This design was run with modified .lib files in place of the original ASAP7 PDK's. Gate delays, capacitances and power were changed (see the excerpt below), so these are not the results of the original ASAP7. The PDK's .lef, .gds and wire RC files are unchanged.

[config.mk]
export PLATFORM = asap7
export DESIGN_NAME = mem_dump_reader
export DESIGN_NICKNAME = d
export VERILOG_FILES = /design/src/rtl/dump_pkg.sv /design/src/rtl/mem_dump_reader_byte_packer.sv /design/src/rtl/mem_dump_reader.sv
export SDC_FILE = /design/constraint.sdc
export NUM_CORES = 1
export LEC_CHECK = 0
export BUFFER_PORTS_ARGS = -buffer_cell BUFx4_ASAP7_75t_R
export CORE_MARGIN = 1
export CORE_UTILIZATION = 56
export CORNER = WC
export CTS_BUF_LIST = BUFx16f_ASAP7_75t_R
export CTS_CLUSTER_SIZE = 30
export DETAILED_ROUTE_END_ITERATION = 12
export MAX_ROUTING_LAYER = M5
export PLACE_DENSITY = 0.82
export SLEW_MARGIN = 30
export SYNTH_ARGS = -nofsm -noshare
export SYNTH_HDL_FRONTEND = slang
export SYNTH_SLANG_ARGS = --single-unit
export WC_NLDM_LIB_FILES = /design/modified/asap7sc7p5t_AO_RVT_SS_nldm_211120.lib /design/modified/asap7sc7p5t_INVBUF_RVT_SS_nldm_220122.lib /design/modified/asap7sc7p5t_OA_RVT_SS_nldm_211120.lib /design/modified/asap7sc7p5t_SIMPLE_RVT_SS_nldm_211120.lib /design/modified/asap7sc7p5t_SEQ_RVT_SS_nldm_220123.lib
[constraint.sdc]
# times in ps, capacitances in fF
create_clock -name clk -period 590 [get_ports clk]
set_input_delay 29.5 -clock clk [delete_from_list [all_inputs] [get_ports clk]]
set_output_delay 29.5 -clock clk [all_outputs]
set_load 2 [all_outputs]
[src/rtl/dump_pkg.sv]
// dump_pkg: definitions shared by the memory dump reader and the byte-wise
// loader. It holds the FSM state encoding, the word geometry, the default
// sizes, and the little-endian byte-lane macro.
//   BYTE_LANE(k) selects lane k of a 32-bit word (bits 8k+7:8k).

`ifndef DUMP_BYTE_LANE
`define DUMP_BYTE_LANE(k) (8*(k)) +: 8
`endif

package dump_pkg;

  localparam int BYTES_PER_WORD = 4;
  localparam int DEF_ADDR_W     = 12;
  localparam int DEF_REG_COUNT  = 16;
  localparam int DEF_REG_AW     = 4;

  typedef enum logic [2:0] {
    ST_IDLE,
    ST_REG,
    ST_MEM_ISSUE,
    ST_MEM_DRAIN,
    ST_OUT,
    ST_DONE
  } dump_state_e;

endpackage

[src/rtl/mem_dump_reader_byte_packer.sv]
// byte_packer: builds one 32-bit word from byte lanes that arrive one at a time.
// Ports:
//   clk, reset         clock and asynchronous active-high reset
//   clr                zero the word (a new dump starts)
//   wr_en, lane        write byte_in into the given little-endian lane
//   byte_in            byte to store
//   word               assembled word

module byte_packer
  import dump_pkg::*;
(
  input  logic                                clk,
  input  logic                                reset,
  input  logic                                clr,
  input  logic                                wr_en,
  input  logic [$clog2(BYTES_PER_WORD)-1:0]   lane,
  input  logic [7:0]                          byte_in,
  output logic [31:0]                         word
);

  always_ff @(posedge clk or posedge reset) begin
    if (reset) begin
      word <= '0;
    end else if (clr) begin
      word <= '0;
    end else if (wr_en) begin
      word[`DUMP_BYTE_LANE(lane)] <= byte_in;
    end
  end

endmodule

[src/rtl/mem_dump_reader.sv]
// mem_dump_reader: debug readback engine. When it sees start, it can first emit
// all register-file entries. It then reads word_count words of byte-addressed
// memory, packs the bytes little-endian, and streams them over valid/ready.
// Ports:
//   clk, reset                       clock, asynchronous active-high reset
//   start, dump_regs                 request pulse and "registers first" flag
//   base_addr, word_count            first byte address (word aligned), word count
//   reg_rd_addr / reg_rd_data        combinational register-file read port
//   mem_rd_en/addr / mem_rd_data     byte memory read port, one-cycle latency
//   out_valid/ready/data/addr/is_reg output beat stream
//   busy, done                       request in flight, completion pulse
//
// State  | meaning
// IDLE   | waiting for start
// REG    | read register ri into the holding register
// ISSUE  | four byte reads at wa+0..3
// DRAIN  | capture the last byte in flight
// OUT    | present one beat until it is accepted
// DONE   | one-cycle done pulse

module mem_dump_reader
  import dump_pkg::*;
#(
  parameter int ADDR_W    = DEF_ADDR_W,
  parameter int REG_COUNT = DEF_REG_COUNT,
  parameter int REG_AW    = DEF_REG_AW
) (
  input  logic              clk,
  input  logic              reset,
  input  logic              start,
  input  logic              dump_regs,
  input  logic [ADDR_W-1:0] base_addr,
  input  logic [ADDR_W-2:0] word_count,
  output logic [REG_AW-1:0] reg_rd_addr,
  input  logic [31:0]       reg_rd_data,
  output logic              mem_rd_en,
  output logic [ADDR_W-1:0] mem_rd_addr,
  input  logic [7:0]        mem_rd_data,
  output logic              out_valid,
  input  logic              out_ready,
  output logic [31:0]       out_data,
  output logic [ADDR_W-1:0] out_addr,
  output logic              out_is_reg,
  output logic              busy,
  output logic              done
);

  localparam int LANE_W = $clog2(BYTES_PER_WORD);

  dump_state_e       state, state_nxt;
  logic [REG_AW-1:0] ri;
  logic [LANE_W-1:0] k;
  logic [ADDR_W-1:0] wa;
  logic [ADDR_W-2:0] remaining;
  logic [31:0]       reg_q;
  logic              is_reg_q;
  logic              rd_pend;
  logic [LANE_W-1:0] rd_lane;
  logic [31:0]       pk_word;
  logic              accept;
  logic              last_reg;

  assign accept   = (state == ST_IDLE) && start;
  assign last_reg = (ri == REG_AW'(REG_COUNT - 1));

  always_ff @(posedge clk or posedge reset) begin
    if (reset) state <= ST_IDLE;
    else       state <= state_nxt;
  end

  always_comb begin
    state_nxt = state;
    case (state)
      ST_IDLE: begin
        if (start) begin
          if (dump_regs)            state_nxt = ST_REG;
          else if (word_count != 0) state_nxt = ST_MEM_ISSUE;
          else                      state_nxt = ST_DONE;
        end
      end
      ST_REG:       state_nxt = ST_OUT;
      ST_MEM_ISSUE: if (k == LANE_W'(BYTES_PER_WORD - 1)) state_nxt = ST_MEM_DRAIN;
      ST_MEM_DRAIN: state_nxt = ST_OUT;
      ST_OUT: begin
        if (out_ready) begin
          if (is_reg_q && !last_reg) state_nxt = ST_REG;
          else if (is_reg_q)         state_nxt = (remaining != 0) ? ST_MEM_ISSUE : ST_DONE;
          // Memory beat: 'remaining' still counts the word being accepted.
          else                       state_nxt = (remaining != 1) ? ST_MEM_ISSUE : ST_DONE;
        end
      end
      ST_DONE:  state_nxt = ST_IDLE;
      default:  state_nxt = ST_IDLE;
    endcase
  end

  always_ff @(posedge clk or posedge reset) begin
    if (reset) begin
      ri        <= '0;
      k         <= '0;
      wa        <= '0;
      remaining <= '0;
      reg_q     <= '0;
      is_reg_q  <= 1'b0;
      rd_pend   <= 1'b0;
      rd_lane   <= '0;
    end else begin
      rd_pend <= mem_rd_en;
      rd_lane <= k;
      if (accept) begin
        wa        <= base_addr & ~ADDR_W'(BYTES_PER_WORD - 1);
        remaining <= word_count;
        ri        <= '0;
        k         <= '0;
        is_reg_q  <= 1'b0;
      end
      case (state)
        ST_REG: begin
          reg_q    <= reg_rd_data;
          is_reg_q <= 1'b1;
        end
        ST_MEM_ISSUE: begin
          k        <= k + 1'b1;
          is_reg_q <= 1'b0;
        end
        ST_OUT: begin
          if (out_ready) begin
            if (is_reg_q) begin
              ri <= last_reg ? '0 : ri + 1'b1;
            end else begin
              wa        <= wa + ADDR_W'(BYTES_PER_WORD);
              remaining <= remaining - 1'b1;
            end
          end
        end
        default: ;
      endcase
    end
  end

  // The byte for lane k returns one cycle after its read, so the write lags issue.
  byte_packer u_packer (
    .clk     (clk),
    .reset   (reset),
    .clr     (accept),
    .wr_en   (rd_pend),
    .lane    (rd_lane),
    .byte_in (mem_rd_data),
    .word    (pk_word)
  );

  assign mem_rd_en   = (state == ST_MEM_ISSUE);
  assign mem_rd_addr = mem_rd_en ? (wa | ADDR_W'(k)) : '0;
  assign reg_rd_addr = (state == ST_REG) ? ri : '0;
  assign out_valid   = (state == ST_OUT);
  assign out_is_reg  = is_reg_q;
  assign out_data    = is_reg_q ? reg_q : pk_word;
  assign out_addr    = is_reg_q ? ADDR_W'(ri) : wa;
  assign busy        = (state != ST_IDLE) && (state != ST_DONE);
  assign done        = (state == ST_DONE);

endmodule
[asap7_excerpts/config.mk]
# From asap7/config.mk (excerpt)
# The design's config.mk overrides what is set with ?=.
export DONT_USE_CELLS          = *x1p*_ASAP7* *xp*_ASAP7*
export DONT_USE_CELLS          += SDF* ICG*
export IO_PLACER_H             ?= M4
export IO_PLACER_V             ?= M5
export PLACE_DENSITY ?= 0.60
export MIN_ROUTING_LAYER       ?= M2
export MIN_CLK_ROUTING_LAYER   ?= M4
export MAX_ROUTING_LAYER       ?= M7
[asap7_excerpts/tech.lef]
# From asap7/lef/asap7_tech_1x_201209.lef (excerpt)
LAYER M1
  TYPE ROUTING ;
  DIRECTION VERTICAL ;
  PITCH 0.036 ;
  WIDTH 0.018 ;
END M1
LAYER M2
  TYPE ROUTING ;
  DIRECTION HORIZONTAL ;
  WIDTH 0.018 ;
  PITCH 0.045 0.036 ;
END M2
LAYER M3
  TYPE ROUTING ;
  DIRECTION VERTICAL ;
  PITCH 0.036 ;
  WIDTH 0.018 ;
END M3
LAYER M4
  TYPE ROUTING ;
  DIRECTION HORIZONTAL ;
  PITCH 0.048 ;
  WIDTH 0.024 ;
END M4
LAYER M5
  TYPE ROUTING ;
  DIRECTION VERTICAL ;
  PITCH 0.048 ;
  WIDTH 0.024 ;
END M5
LAYER M6
  TYPE ROUTING ;
  DIRECTION HORIZONTAL ;
  PITCH 0.064 ;
  WIDTH 0.032 ;
END M6
LAYER M7
  TYPE ROUTING ;
  DIRECTION VERTICAL ;
  PITCH 0.064 ;
  WIDTH 0.032 ;
  TYPE ROUTING ;
  DIRECTION VERTICAL ;
END M7
# From asap7/lef/asap7sc7p5t_28_R_1x_220121a.lef (excerpt)
SITE asap7sc7p5t
  CLASS CORE ;
  SIZE 0.054 BY 0.270 ;
END asap7sc7p5t
[asap7_excerpts/setRC.tcl]
# From asap7/setRC.tcl (excerpt)
# Resistance in kohm and capacitance in fF, per um of wire. Final timing uses extracted values instead.
set_layer_rc -layer M2 -resistance 4.62311E-02 -capacitance 1.84542E-01
set_layer_rc -layer M3 -resistance 3.63251E-02 -capacitance 1.53955E-01
set_layer_rc -layer M4 -resistance 2.03083E-02 -capacitance 1.89434E-01
set_layer_rc -layer M5 -resistance 1.93005E-02 -capacitance 1.71593E-01
set_layer_rc -layer M6 -resistance 1.18619E-02 -capacitance 1.76146E-01
set_layer_rc -layer M7 -resistance 1.25311E-02 -capacitance 1.47030E-01
set_wire_rc -signal -resistance 3.23151E-02 -capacitance 1.73323E-01
set_wire_rc -clock -resistance 5.13971E-02 -capacitance 1.44549E-01
[asap7_excerpts/modified/cells.lib]
/* modified .lib (not the original values) */
/* An excerpt, not the whole library; the values are the modified ones that the flow read. It holds,
   for a selection of cell families, the type with the most total area after synthesis (run 1). It
   also covers part of the worst setup path after synthesis (run 1). Some of that path's arcs have
   their delay table, with only the index points near the path's slews and loads. Where several
   tables fit an arc's edges, the slowest sets its delay; tables that set no delay on this path are
   left out. Further tables are examples, with their first few index points only. Units and nominal
   conditions, the same in each file, are given once. Everything else is left out. */
/* /design/modified/asap7sc7p5t_AO_RVT_SS_nldm_211120.lib (modified) */
library (asap7sc7p5t_AO_RVT_SS_nldm_211120) {
  delay_model : table_lookup;
  capacitive_load_unit (1,ff);
  leakage_power_unit : "1pW";
  time_unit : "1ps";
  voltage_unit : "1V";
  nom_voltage : 0.63;
  lu_table_template (delay_template_7x7_x1) {
    variable_1 : input_net_transition;
    variable_2 : total_output_net_capacitance;
  }
  cell (AO221x1_ASAP7_75t_R) {
    area : 0.1458;
    pin (Y) {
      direction : output;
      function : "(A1 * A2) + (B1 * B2) + (C)";
      timing () {
        related_pin : "C";
        timing_sense : positive_unate;
        timing_type : combinational;
        when : "(A1 * !A2 * B1 * !B2)";
        cell_fall (delay_template_7x7_x1) {
          index_1 ("5, 10, 20");
          index_2 ("0.72, 1.44");
          values ( \
            "34.7265, 39.0552", \
            "35.6803, 40.0103", \
            "37.3993, 41.7276" \
          );
        }
      }
    }
    pin (A1) {
      direction : input;
      capacitance : 0.397811;
    }
    pin (A2) {
      direction : input;
      capacitance : 0.368248;
    }
    pin (B1) {
      direction : input;
      capacitance : 0.440127;
    }
    pin (B2) {
      direction : input;
      capacitance : 0.410466;
    }
    pin (C) {
      direction : input;
      capacitance : 0.407584;
    }
  }
  cell (AOI21x1_ASAP7_75t_R) {
    area : 0.11664;
    leakage_power () {
      value : 2206.7;
    }
    pin (Y) {
      direction : output;
      function : "(!A1 * !B) + (!A2 * !B)";
    }
    pin (A1) {
      direction : input;
      capacitance : 0.9368;
    }
    pin (A2) {
      direction : input;
      capacitance : 0.80567;
    }
    pin (B) {
      direction : input;
      capacitance : 0.970378;
    }
  }
}
/* /design/modified/asap7sc7p5t_INVBUF_RVT_SS_nldm_220122.lib (modified) */
library (asap7sc7p5t_INVBUF_RVT_SS_nldm_211120) {
  lu_table_template (delay_template_7x7_x1) {
    variable_1 : input_net_transition;
    variable_2 : total_output_net_capacitance;
  }
  cell (BUFx2_ASAP7_75t_R) {
    area : 0.0729;
    leakage_power () {
      value : 2112.21;
    }
    pin (Y) {
      direction : output;
      function : "A";
      timing () {
        related_pin : "A";
        timing_sense : positive_unate;
        timing_type : combinational;
        cell_fall (delay_template_7x7_x1) {
          index_1 ("10, 20");
          index_2 ("1.44, 2.88");
          values ( \
            "18.4856, 21.4039", \
            "20.7638, 23.6924" \
          );
        }
      }
    }
    pin (A) {
      direction : input;
      capacitance : 0.420395;
    }
  }
  cell (INVx1_ASAP7_75t_R) {
    area : 0.04374;
    leakage_power () {
      value : 919.305;
    }
    pin (Y) {
      direction : output;
      function : "!A";
      timing () {
        related_pin : "A";
        timing_sense : negative_unate;
        timing_type : combinational;
        cell_rise (delay_template_7x7_x1) {
          index_1 ("5, 10, 20");
          index_2 ("0.72, 1.44, 2.88");
          values ( \
            "7.7501, 11.4062, 18.6254", \
            "9.13029, 12.8116, 20.0391", \
            "11.8638, 15.6225, 22.8662" \
          );
        }
      }
    }
    pin (A) {
      direction : input;
      capacitance : 0.613492;
    }
  }
}
/* /design/modified/asap7sc7p5t_OA_RVT_SS_nldm_211120.lib (modified) */
library (asap7sc7p5t_OA_RVT_SS_nldm_211120) {
  lu_table_template (delay_template_7x7_x1) {
    variable_1 : input_net_transition;
    variable_2 : total_output_net_capacitance;
  }
  cell (OA211x2_ASAP7_75t_R) {
    area : 0.11664;
    leakage_power () {
      value : 4040.5;
    }
    pin (Y) {
      direction : output;
      function : "(A1 * B * C) + (A2 * B * C)";
      timing () {
        related_pin : "A1";
        timing_sense : positive_unate;
        timing_type : combinational;
        cell_fall (delay_template_7x7_x1) {
          index_1 ("20, 40");
          index_2 ("1.44, 2.88, 5.76");
          values ( \
            "45.4367, 50.7416, 59.1266", \
            "49.4909, 54.8, 63.2413" \
          );
        }
      }
    }
    pin (A1) {
      direction : input;
      capacitance : 0.515871;
    }
    pin (A2) {
      direction : input;
      capacitance : 0.548799;
    }
    pin (B) {
      direction : input;
      capacitance : 0.416034;
    }
    pin (C) {
      direction : input;
      capacitance : 0.427678;
    }
  }
}
/* /design/modified/asap7sc7p5t_SIMPLE_RVT_SS_nldm_211120.lib (modified) */
library (asap7sc7p5t_SIMPLE_RVT_SS_nldm_211120) {
  lu_table_template (delay_template_7x7_x1) {
    variable_1 : input_net_transition;
    variable_2 : total_output_net_capacitance;
  }
  power_lut_template (power_template_7x7_x1) {
    variable_1 : input_transition_time;
    variable_2 : total_output_net_capacitance;
  }
  cell (AND2x2_ASAP7_75t_R) {
    area : 0.08748;
    leakage_power () {
      value : 2981.17;
    }
    pin (Y) {
      direction : output;
      function : "(A * B)";
      timing () {
        related_pin : "A";
        timing_sense : positive_unate;
        timing_type : combinational;
        cell_rise (delay_template_7x7_x1) {
          index_1 ("5, 10");
          index_2 ("1.44, 2.88, 5.76");
          values ( \
            "26.6317, 31.9717, 41.3769", \
            "27.9737, 33.3111, 42.7229" \
          );
        }
      }
      internal_power () {
        related_pin : "B";
        rise_power (power_template_7x7_x1) {
          index_1 ("5, 10");
          index_2 ("1.44, 2.88, 5.76");
          values ( \
            "0.0846973, 0.0883878, 0.0916653", \
            "0.0836615, 0.0871074, 0.0904746" \
          );
        }
      }
    }
    pin (A) {
      direction : input;
      capacitance : 0.420646;
    }
    pin (B) {
      direction : input;
      capacitance : 0.460965;
    }
  }
  cell (NAND2x1_ASAP7_75t_R) {
    area : 0.08748;
    leakage_power () {
      value : 1162.69;
    }
    pin (Y) {
      direction : output;
      function : "(!A) + (!B)";
      timing () {
        related_pin : "A";
        timing_sense : negative_unate;
        timing_type : combinational;
        cell_rise (delay_template_7x7_x1) {
          index_1 ("5, 10");
          index_2 ("0.72, 1.44, 2.88");
          values ( \
            "8.7558, 11.5321, 16.9678", \
            "9.71755, 12.5177, 17.976" \
          );
        }
      }
      internal_power () {
        related_pin : "B";
        rise_power (power_template_7x7_x1) {
          index_1 ("5, 10, 20");
          index_2 ("0.72, 1.44, 2.88");
          values ( \
            "0.136254, 0.140516, 0.143616", \
            "0.130658, 0.135994, 0.13969", \
            "0.126313, 0.129191, 0.134579" \
          );
        }
      }
    }
    pin (A) {
      direction : input;
      capacitance : 0.971144;
    }
    pin (B) {
      direction : input;
      capacitance : 0.970666;
    }
  }
  cell (NOR2x1_ASAP7_75t_R) {
    area : 0.08748;
    leakage_power () {
      value : 2759.16;
    }
    pin (Y) {
      direction : output;
      function : "(!A * !B)";
      timing () {
        related_pin : "A";
        timing_sense : negative_unate;
        timing_type : combinational;
        cell_rise (delay_template_7x7_x1) {
          index_1 ("5, 10, 20");
          index_2 ("0.72, 1.44");
          values ( \
            "7.94848, 10.599", \
            "8.87878, 11.549", \
            "10.4893, 13.1794" \
          );
        }
      }
    }
    pin (A) {
      direction : input;
      capacitance : 1.14705;
    }
    pin (B) {
      direction : input;
      capacitance : 1.1659;
    }
  }
  cell (OR3x1_ASAP7_75t_R) {
    area : 0.08748;
    leakage_power () {
      value : 1382;
    }
    pin (Y) {
      direction : output;
      function : "(A) + (B) + (C)";
      timing () {
        related_pin : "B";
        timing_sense : positive_unate;
        timing_type : combinational;
        cell_fall (delay_template_7x7_x1) {
          index_1 ("20, 40, 80");
          index_2 ("0.72, 1.44");
          values ( \
            "42.8822, 48.071", \
            "46.9735, 52.176", \
            "54.0223, 59.4338" \
          );
        }
      }
    }
    pin (A) {
      direction : input;
      capacitance : 0.648031;
    }
    pin (B) {
      direction : input;
      capacitance : 0.602866;
    }
    pin (C) {
      direction : input;
      capacitance : 0.60348;
    }
  }
  cell (TIEHIx1_ASAP7_75t_R) {
    area : 0.04374;
    leakage_power () {
      value : 2.35861;
    }
    pin (H) {
      direction : output;
      function : "1";
    }
  }
  cell (XOR2x2_ASAP7_75t_R) {
    area : 0.16038;
    leakage_power () {
      value : 3818.17;
    }
    pin (Y) {
      direction : output;
      function : "(A * !B) + (!A * B)";
      timing () {
        related_pin : "A";
        timing_sense : positive_unate;
        timing_type : combinational;
        when : "!B";
        cell_rise (delay_template_7x7_x1) {
          index_1 ("5, 10");
          index_2 ("1.44, 2.88");
          values ( \
            "20.7338, 24.5661", \
            "21.6481, 25.4722" \
          );
        }
      }
    }
    pin (A) {
      direction : input;
      capacitance : 0.771002;
    }
    pin (B) {
      direction : input;
      capacitance : 0.820052;
    }
  }
}
/* /design/modified/asap7sc7p5t_SEQ_RVT_SS_nldm_220123.lib (modified) */
library (asap7sc7p5t_SEQ_RVT_SS_nldm_220123) {
  lu_table_template (delay_template_7x7) {
    variable_1 : input_net_transition;
    variable_2 : total_output_net_capacitance;
  }
  power_lut_template (passive_power_template_7x1) {
    variable_1 : input_transition_time;
  }
  cell (DFFASRHQNx1_ASAP7_75t_R) {
    area : 0.37908;
    leakage_power () {
      value : 5125.62;
    }
    pin (QN) {
      direction : output;
      function : "IQN";
      timing () {
        related_pin : "CLK";
        timing_sense : non_unate;
        timing_type : rising_edge;
        cell_fall (delay_template_7x7) {
          index_1 ("5, 10, 20");
          index_2 ("2.88, 5.76");
          values ( \
            "98.6993, 118.222", \
            "100.462, 119.972", \
            "103.961, 123.479" \
          );
        }
      }
    }
    pin (CLK) {
      direction : input;
      capacitance : 0.368885;
      internal_power () {
        when : "(!D * !RESETN * !SETN * !QN)";
        rise_power (passive_power_template_7x1) {
          index_1 ("5, 10, 20");
          values ( \
            "0.216513, 0.21491, 0.21237" \
          );
        }
      }
    }
    pin (D) {
      direction : input;
      capacitance : 0.448639;
    }
    pin (RESETN) {
      direction : input;
      capacitance : 0.598421;
    }
    pin (SETN) {
      direction : input;
      capacitance : 0.872448;
    }
    ff (IQN,IQNN) {
      clear : "!SETN";
      clocked_on : "CLK";
      next_state : "!D";
      preset : "!RESETN";
    }
  }
}
Results with the modified .lib:
* Use of the excerpt's cells after synthesis (run 1)
** Instances and area
- DFFASRHQNx1 :: number 100, area of all instances 37.908 um2
- NAND2x1 :: number 77, area of all instances 6.736 um2
- AND2x2 :: number 59, area of all instances 5.161 um2
- OA211x2 :: number 41, area of all instances 4.782 um2
- AOI21x1 :: number 39, area of all instances 4.549 um2
- BUFx2 :: number 52, area of all instances 3.791 um2
- INVx1 :: number 34, area of all instances 1.487 um2
- OR3x1 :: number 17, area of all instances 1.487 um2
- NOR2x1 :: number 13, area of all instances 1.137 um2
- AO221x1 :: number 7, area of all instances 1.021 um2
- XOR2x2 :: number 1, area of all instances 0.160 um2
- TIEHIx1 :: number 1, area of all instances 0.044 um2
- types not in the excerpt (17) :: number 126, area of all instances 13.268 um2
- total :: number 567, area of all instances 81.531 um2

* Cell delays on the worst setup path before layout (run 1)
Ideal clock, no wire load.
** Launch
- Path kind :: register to register
- Clock arrival at the launching flip-flop :: 0.0 ps
** Arc by arc
- DFFASRHQNx1 :: arc CLK to QN, transitions rise to fall, input slew 0.0 ps, load 3.48 fF, arc delay 101.0 ps, output arrival 101.0 ps
- OR4x1 :: arc B to Y, transitions fall to fall, input slew 62.4 ps, load 2.27 fF, arc delay 72.2 ps, output arrival 173.3 ps
- OR3x1 :: arc B to Y, transitions fall to fall, input slew 36.4 ps, load 1.06 fF, arc delay 48.7 ps, output arrival 222.0 ps
- OA211x2 :: arc A1 to Y, transitions fall to fall, input slew 21.3 ps, load 0.41 fF, arc delay 41.9 ps, output arrival 263.9 ps
- AO221x1 :: arc C to Y, transitions fall to fall, input slew 16.8 ps, load 0.42 fF, arc delay 35.0 ps, output arrival 298.9 ps
- BUFx2 :: arc A to Y, transitions fall to fall, input slew 12.7 ps, load 0.44 fF, arc delay 17.1 ps, output arrival 316.0 ps
** At the end point
- Data arrival time :: 316.0 ps
- Data required time :: 580.5 ps
- Path slack :: 264.5 ps

Results with the modified .lib:
==> results of run 1 <==
-- path summary, 6_finish.rpt --
| path | start | endpoint | slack, ps | cells after the start |
|---|---|---|---|---|
| setup / recovery | state[1]$_DFFE_PP0P_ | wa[8]$_DFF_PP0_ | 157 | 4 |
| hold / removal | reset | wa[0]$_DFFE_PP0P_ | 12 | 3 |
| setup reg to reg | state[1]$_DFFE_PP0P_ | wa[8]$_DFF_PP0_ | 157 | 4 |
| hold reg to reg | wa[0]$_DFFE_PP0P_ | wa[0]$_DFFE_PP0P_ | 86 | 1 |
| max in group asynchronous | reset | u_packer.word[24]$_DFFE_PP0P_ | 470 | 5 |
| min in group clk | base_addr[3] | wa[3]$_DFF_PP0_ | 18 | 3 |
-- cell families (layout without fill, tap and decap cells) --
group           after synthesis  count (layout)  share of synthesized area (%)
buf+inv                      88             192                           6.83
other cells                   1             100                         0.0536
flops                       100             100                           46.5
simple gates                209             209                           23.0
xor+xnor                      1               1                          0.197
compound gates              168             168                           23.4
-- layout make-up --
cell class              count  area, um^2
fillers                   706        39.5
multi-input cells         378        38.0
flip-flops and latches    100        37.9
repair buffers            142        14.9
tie cells                 100        4.37
clock buffers              10        3.21
well taps                  88        2.57
inverters                  34        1.53
clock inverters             6       0.408
-- cells in the final DEF (no fill, tap or decap), types with 2 or more instances in the layout --
cell type	count
AO221x1	7
INVx4	2
OAI21x1	6
AOI21x1	39
NOR2x1	13
INVx3	2
AO32x1	9
AO22x1	2
BUFx4f	2
NAND2x1	77
BUFx16f	12
INVx1	33
BUFx3	6
AND4x1	10
AND3x1	11
AND2x2	59
AND5x1	5
AOI211x1	2
BUFx4	130
OA33x2	2
OR3x1	17
TIEHIx1	100
OA21x2	40
OR4x1	7
AO21x1	18
INVx2	3
OR2x2	8
DFFASRHQNx1	100
OA211x2	41
-- tightest hold or removal path, cell delays in order --
cell	delay, ps
BUFx2	14
BUFx4	23
INVx3	16
-- report_power, final --
group | internal, mW | leakage (nW) | switching, mW | total [mW]
sequential | 0.262 | 294 | 0.0701 | 0.333
clock | 0.0833 | 86.6 | 0.0551 | 0.138
combinational | 0.232 | 1010 | 0.238 | 0.471
total | 0.578 | 1390 | 0.363 | 0.942
-- through the flow --
| step | hold WS, ps | cell area (um^2) | util, % | setup slack, ps | power (mW) |
|---|---|---|---|---|---|
| 2_1_floorplan | 32.7 | 85.9 | - | 260 | 0.684 |
| 3_3_place_gp | 58.4 | 98.3 | 69.0 | 172 | 0.792 |
| 3_5_place_dp | 59.2 | 98.3 | 69.0 | 165 | 0.800 |
| 4_1_cts | 17.4 | 102 | 71.6 | 165 | 0.941 |
| 5_1_grt | 11.7 | 103 | 72.2 | 146 | 0.978 |
| 6_report | 12.0 | 103 | 72.2 | 157 | 0.942 |
-- routing by layer --
metal / routed length, um / vias up / share of wire, % / global-route usage [%]
M7: 0 / - / 0 / -
M6: 0 / 0 / 0 / -
M5: 92 / 0 / 5.2 / 4.29
M4: 172 / 98 / 9.8 / 2.27
M3: 907 / 493 / 52 / 22.4
M2: 588 / 3337 / 33 / 24.7
M1: - / 2247 / - / -
==> impl_metrics.ini, run 1 <==
[place]
dp_cells = 837
hpwlAfterDp_um = 1290
portBuffers = 130
routabilityCongestion = 0.614

[global_routing]
grt_overflow = 0
grt_pass1_vias = 5646
grt.total_usage_pct = 14.3
grt_max_degree = 69
grt_pass1_wl_um = 2790

[floorplanning]
fp.dieH_um = 14.1
ios = 133
die_w_um = 14.1
core_um2 = 142
die-area_um2 = 198
start_util_pct = 57.2
fp-row-count = 44

[yosys]
synth.cell_area_um2 = 81.5
ys_seq_area_share_pct = 46.5
synth_commonest_cells = DFFASRHQNx1 (100), NAND2x1 (77), AND2x2 (59)
ys_seq_elements = 100
synth.most_common_cell = DFFASRHQNx1
post_synth.cell_area_avg_um2 = 0.144
ys.flop_type = DFFASRHQNx1
synth.area.top_cells = DFFASRHQNx1 (46%), NAND2x1 (8.3%), AND2x2 (6.3%)
synth_top_cell_area_share_pct = 46.5
synthCells = 567
async_flop_share_pct = 100
ys_types = 29
synth_top_cell_by_area = DFFASRHQNx1
yosys_warnings = 1

[clock_tree]
insertion_delay_ps = 39
cts_resized = 0
cts_buffers = 9
hold_buffers = 0
clkTransAtPathRegs_ps = 12
htreeDepth = 3
cts_buffer_depth = 2
postCtsSetupRepairBufs = 0
cts-root-buf = BUFx16f
clkSinkCount = 100
cts_tree = built

[route]
drc = 0
wl_per_cell_um = 2.05
drt_iter0_drc = 152
wirelength_um = 1760
vias = 6175
drtPass1Iterations = 4
final_antenna_net_count = 0
viasPerCell = 7.20

[pwr]
max-vdd-ir-drop_uv = 2690
leakagePower_nw = 1390
power.density_nw_per_um2 = 9160

[timing]
finalMaxSlewViolations = 0
fin_worst_skew_ps = 3.38
period_share_pct = 73.4
rsz0062_at_grt = no
fmax_mhz = 2310
worst_pin_slew_ps = 211
setup_viol_count_final = 0
fin_tns_setup_ps = 0
fin_crit_ps = 433
relSlewSlack_pct = 34.2
hold_viol = 0

[cells_and_area]
insertedDiodeCount = 0
drive_above_1_share_pct = 40.5
fin_nets = 833
top_regs = reg_q: 32 flops, u_packer.word: 32 flops, wa: 12 flops
fin_cells = 858
layout-area-overhead-vs-synth_pct = 26.2

[worst_setup_path]
cp_data_arrival_time_ps = 441
crit_path_end_kind = register
cpMaxStageDelayCell = DFFASRHQNx1
crit_chain = AND2x2 > AND3x1 > AND5x1 > OR3x1
critPathRequiredTime_ps = 598
cp_max_fo = 19
cp_top_family = simple AND/OR/NAND/NOR gates
criticalPathCategory = reg -> reg
crit_buf_inv = 0
critPathMaxStageDelay_ps = 123
worstSetupStartpointType = register

[outcome]
status = complete, no violations

[worst_hold_path]
hp-class = in -> async

[run]
drv_cap = 0
No activity file was read; power rests on OpenSTA's default activity.
==> run 2, diff against run 1 <==
==> constraint.sdc (replaced) <==
# times in ps, capacitances in fF
create_clock -name clk -period 440 [get_ports clk]
set_input_delay 22 -clock clk [delete_from_list [all_inputs] [get_ports clk]]
set_output_delay 22 -clock clk [all_outputs]
set_load 2 [all_outputs]
Results with the modified .lib:
==> run 2 against run 1 <==
  * Critical path depth rose by 1
  * Final area barely moved
  * Power rose by 34%
  * Routed wire length fell by 0.51%
  * Worst setup slack got worse by 120 ps
  * Utilization fell by 0.061 points
  * Final cell count rose by 0.58%
==> impl_metrics.ini, run 2 (same netlist as run 1, synthesis figures left out) <==
[global_routing]
grt_overflow = 0
grt_util_m4_pct = 2.35
grt_pass1_vias = 5794
grt.total_usage_pct = 14.3
grt_max_degree = 101
busiest_layer = M2
grt_pass1_wl_um = 2830
grt_use_m3_pct = 22.9
use_m2_pct = 24.6

[cells_and_area]
fin_nets = 838
multiInputGateArea_um2 = 38.0
layout_commonest_cell = BUFx4
top_regs = reg_q: 32 flops, u_packer.word: 32 flops, wa: 12 flops
layout_common_cells = BUFx4 (130), DFFASRHQNx1 (100), TIEHIx1 (100)
drive_above_1_share_pct = 40.5
insertedDiodeCount = 0
nFillCells = 731
fin_cells = 863
finalInstanceArea_um2 = 103
seq_area_um2 = 37.9
layout-area-overhead-vs-synth_pct = 26.1

[route]
final_antenna_net_count = 0
drc = 0
wl_per_cell_um = 2.03
wirelength_um = 1750
vias = 6186
drt_iter0_drc = 229
drtPass1Iterations = 4
viasPerCell = 7.17

[floorplanning]
start_util_pct = 57.2
core_um2 = 142
fp-row-count = 44
die-area_um2 = 198
fp.dieH_um = 14.1
ios = 133
die_w_um = 14.1

[pwr]
swShare_pct = 38.4
pwr-share-seq_pct = 34.8
p_int_mw = 0.779
pwr-share-clk_pct = 14.4
power.switching_mw = 0.486
max-vdd-ir-drop_uv = 3300
power.density_nw_per_um2 = 12300
leakagePower_nw = 1390
comb_power_share_pct = 50.8

[timing]
worst_pin_slew_ps = 205
period_share_pct = 91.6
fin_tns_setup_ps = 0
setup_viol_count_final = 0
finalMaxSlewViolations = 0
holdWs_ps = 6.29
hold_viol = 0
rsz0062_at_grt = no
fmax_mhz = 2480
fin_worst_skew_ps = 2.60
fin_crit_ps = 403
relSlewSlack_pct = 35.9

[worst_hold_path]
hp-class = in -> async

[clock_tree]
clkSinkCount = 100
cts_buffers = 9
cts_tree = built
postCtsSetupRepairBufs = 0
cts_buffer_depth = 2
clkTransAtPathRegs_ps = 10
insertion_delay_ps = 38
htreeDepth = 3
cts-root-buf = BUFx16f
hold_buffers = 0
cts_resized = 0

[worst_setup_path]
crit_path_end_kind = primary output
crit_chain = NAND2x1 > OR2x2 > INVx1 > AND2x2 > BUFx4
r2r-start = state[0]$_DFFE_PP0P_
critPathRequiredTime_ps = 418
cpMaxStageDelayCell = DFFASRHQNx1
worstReg2RegEnd = ri[2]$_DFF_PP0_
cp_max_fo = 15
worstSetupStartpointType = register
critPathMaxStageDelay_ps = 124
cp_data_arrival_time_ps = 381
r2r_slack_ps = 49
criticalPathCategory = reg -> out
crit_buf_inv = 2
r2r_cells = 5
cp_top_family = simple AND/OR/NAND/NOR gates

[place]
placed_cell_area_um2 = 99.3
dp_cells = 847
hpwlAfterDp_um = 1290
portBuffers = 130
routabilityCongestion = 0.615

[outcome]
status = complete, no violations

[run]
drv_cap = 0
run 2: how the worst max path moves through the flow:
stage	from	endpoint	slack (ps)	cells past startpoint
after floorplan	wa[5]$_DFF_PP0_	wa[11]$_DFF_PP0_	114	5
after global placement	state[1]$_DFFE_PP0P_	ri[2]$_DFF_PP0_	73	5
after detailed placement	state[1]$_DFFE_PP0P_	ri[2]$_DFF_PP0_	61	5
after CTS	state[0]$_DFFE_PP0P_	mem_rd_addr[6]	38	5
after global routing	state[0]$_DFFE_PP0P_	mem_rd_addr[6]	26	5
final	state[0]$_DFFE_PP0P_	mem_rd_addr[6]	37	5
run 2: power groups by stage:
stage | Combinational (mW) | Clock (mW) | Sequential, mW
after floorplan | 0.498 | 0 | 0.419
after global placement | 0.633 | 0 | 0.438
after detailed placement | 0.643 | 0 | 0.440
after CTS | 0.646 | 0.183 | 0.440
after global routing | 0.679 | 0.190 | 0.447
final | 0.643 | 0.182 | 0.441
run 2: layout make-up:
type / instances / area share [%]
multi-input cells: 378 / 37.0
clock buffers: 10 / 3.12
inverters: 34 / 1.49
well taps: 88 / 2.50
clock inverters: 6 / 0.326
tie cells: 100 / 4.25
repair buffers: 147 / 14.5
flip-flops and latches: 100 / 36.9
run 2: worst register-to-register path, stage delays in order (launching register included):
cell and delay (ps):
DFFASRHQNx1 124, NAND2x1 40, OR3x1 80, BUFx3 45, AND3x1 43, OR2x2 28
run 2: stage by stage:
step                worst slack, ps  power, mW  utilization (%)
floorplan                       114      0.917                -
global placement               73.0       1.07             69.7
detailed placement             61.5       1.08             69.7
CTS                            38.4       1.27             72.2
global route                   25.8       1.32             72.2
finish                         37.1       1.27             72.2
run 2: metal layers:
metal / wire length (um) / part of all wire [%] / vias to the layer above
M7: 0 / 0 / -
M6: 0 / 0 / 0
M5: 86 / 4.9 / 0
M4: 164 / 9.4 / 97
M3: 902 / 51 / 455
M2: 599 / 34 / 3377
M1: - / - / 2257
==> run 3, diff against run 2 <==
--- a/config.mk
+++ b/config.mk
@@ -5,6 +5,7 @@
 export SDC_FILE = /design/constraint.sdc
 export NUM_CORES = 1
 export LEC_CHECK = 0
+export ABC_AREA = 1
 export BUFFER_PORTS_ARGS = -buffer_cell BUFx4_ASAP7_75t_R
 export CORE_MARGIN = 1
 export CORE_UTILIZATION = 56
Results with the modified .lib:
==> run 3 against run 2 <==
  * Sequential power down 5.2%
  * First-iteration DRC count down 34%
  * Combinational power down 8.9%
  * Power down 6.4%
  * Worst setup slack better by 18 ps
  * Highest routed layer unchanged
  * Die area up 5.4%
  * Critical endpoint is now reg_rd_addr[0]
  * Clock power about the same
  * Register-to-register slack better by 13 ps
==> impl_metrics.ini, run 3 <==
[timing]
relSlewSlack_pct = 56.3
fin_crit_ps = 385
period_share_pct = 87.4
rsz0062_at_grt = no
fin_worst_skew_ps = 2.74
fin_tns_setup_ps = 0
hold_viol = 0
worst_pin_slew_ps = 140
finalMaxSlewViolations = 0
setup_viol_count_final = 0
fmax_mhz = 2600

[floorplanning]
ios = 133
core_um2 = 150
die_w_um = 14.4
fp-row-count = 45
fp.dieH_um = 14.4
start_util_pct = 57.7
die-area_um2 = 208

[pwr]
leakagePower_nw = 1520
pwr-share-seq_pct = 35.3
pwr-share-clk_pct = 15.3
max-vdd-ir-drop_uv = 3210
p_int_mw = 0.688
power.switching_mw = 0.495
comb_power_share_pct = 49.5
power.density_nw_per_um2 = 11000
swShare_pct = 41.8

[cells_and_area]
drive_above_1_share_pct = 28.2
fin_nets = 897
nFillCells = 776
insertedDiodeCount = 0
fin_cells = 921
top_regs = reg_q: 32 flops, u_packer.word: 32 flops, wa: 12 flops
seq_area_um2 = 37.9
layout-area-overhead-vs-synth_pct = 24.3
multiInputGateArea_um2 = 41.2
layout_commonest_cell = BUFx4
layout_common_cells = BUFx4 (130), NOR2x1 (126), DFFASRHQNx1 (100), TIEHIx1 (100), AO21x1 (81)

[yosys]
async_flop_share_pct = 100
synth.most_common_cell = NOR2x1
synth_commonest_cells = NOR2x1 (126), DFFASRHQNx1 (100), AO21x1 (81)
synthCells = 621
synth_top_cell_by_area = DFFASRHQNx1
ys_types = 31
ys_seq_area_share_pct = 43.8
ys_seq_elements = 100
synth.cell_area_um2 = 86.6
yosys_warnings = 1
synth_top_cell_area_share_pct = 43.8
synth.area.top_cells = DFFASRHQNx1 (44%), NOR2x1 (13%), AO21x1 (8.2%)
post_synth.cell_area_avg_um2 = 0.140
ys.flop_type = DFFASRHQNx1

[worst_hold_path]
hp-class = in -> reg
holdPathStages = 3

[clock_tree]
insertion_delay_ps = 39
cts_buffer_depth = 2
clkTransAtPathRegs_ps = 10
postCtsSetupRepairBufs = 0
hold_buffers = 0
cts_buffers = 9
cts_tree = built
cts-root-buf = BUFx16f
cts_resized = 0
clkSinkCount = 100
htreeDepth = 3

[place]
portBuffers = 130
routabilityCongestion = 0.639
hpwlAfterDp_um = 1310
dp_cells = 905

[global_routing]
grt.total_usage_pct = 13.5
grt_overflow = 0
grt_pass1_vias = 5599
grt_pass1_wl_um = 2800
grt_max_degree = 72

[worst_setup_path]
critPathMaxStageDelay_ps = 113
cp_data_arrival_time_ps = 363
cpMaxStageDelayCell = DFFASRHQNx1
critPathRequiredTime_ps = 418
crit_path_end_kind = primary output
crit_chain = INVx2 > OR2x2 > NOR2x2 > INVx1 > NOR2x1 > BUFx4
cp_max_fo = 26
r2r_cells = 6
criticalPathCategory = reg -> out
worstSetupStartpointType = register

[route]
wirelength_um = 1740
drc = 0
vias = 6085
final_antenna_net_count = 0
drt_iter0_drc = 152
wl_per_cell_um = 1.89
drtPass1Iterations = 3
viasPerCell = 6.61

[outcome]
status = complete, no violations

[run]
drv_cap = 0
## run 3: cell types whose count changed after synthesis, sizes merged, moves of 30 or more
cell	change
AO22	+30
INV	+40
OA21	-37
OA211	-41
NOR2	+120
AO21	+63
AND2	-49
## run 3: path summary, 6_finish.rpt
path	end	slack, ps	startpoint
max in group asynchronous	reg_q[18]$_DFFE_PP0P_	344	reset
min in group asynchronous	wa[6]$_DFF_PP0_	10	reset
worst max register to register	u_packer.word[17]$_DFFE_PP0P_	62	state[0]$_DFFE_PP0P_
worst min register to register	wa[0]$_DFFE_PP0P_	76	wa[0]$_DFFE_PP0P_
worst min-delay path	wa[6]$_DFF_PP0_	4	base_addr[6]
worst max-delay path	reg_rd_addr[0]	55	state[2]$_DFFE_PP0P_
## run 3: layout make-up
type | instances | area share (%)
multi-input combinational | 405 | 38.3
sequential | 100 | 35.2
timing repair buffer | 139 | 13.6
tie | 100 | 4.06
inverter | 74 | 3.18
clock buffer | 10 | 2.98
tap | 90 | 2.44
clock inverter | 3 | 0.217
## run 3: cell families after synthesis
logic type,after synthesis,share of synthesized area (%)
xor gates and xnor gates,9,1.68
and+or+nand+nor,249,27.5
other,1,0.0505
buffers and inverters,115,8.58
AOI/OAI and AO/OA,147,18.4
DFF,100,43.8
## run 3: layer usage
layer	part of all wire, %	routed length (um)	up-vias	global-route usage (%)
M7	0	0	-	-
M6	0	0	0	-
M5	4.5	79	0	3.73
M4	10	177	86	2.32
M3	48	827	419	19.9
M2	38	658	3307	25.1
M1	-	-	2273	-
## run 3: through the flow
stage / setup slack (ps) / util [%] / hold WS (ps) / area (um^2) / power, mW
final: 55.3 / 71.7 / 4.29 / 108 / 1.19
after global routing: 43.4 / 71.7 / 3.92 / 108 / 1.23
after CTS: 52.7 / 71.2 / 3.59 / 107 / 1.19
after detailed placement: 66.3 / 69.0 / 45.6 / 104 / 1.00
after global placement: 75.9 / 69.0 / 44.3 / 104 / 0.992
after floorplan: 118 / - / 19.4 / 91.0 / 0.875
## run 3: power by group through the flow
stage / clock (mW) / sequential [mW] / combinational, mW
after global placement: 0 / 0.417 / 0.575
after CTS: 0.182 / 0.418 / 0.587
after floorplan: 0 / 0.392 / 0.483
final: 0.181 / 0.418 / 0.586
after global routing: 0.189 / 0.424 / 0.617
after detailed placement: 0 / 0.420 / 0.584
## run 3: critical path: cells and delay by family (launching register included)
kind | cells | cell delay, ps
and+or+nand+nor | 3 | 107
DFF | 1 | 113
buffers and inverters | 3 | 96
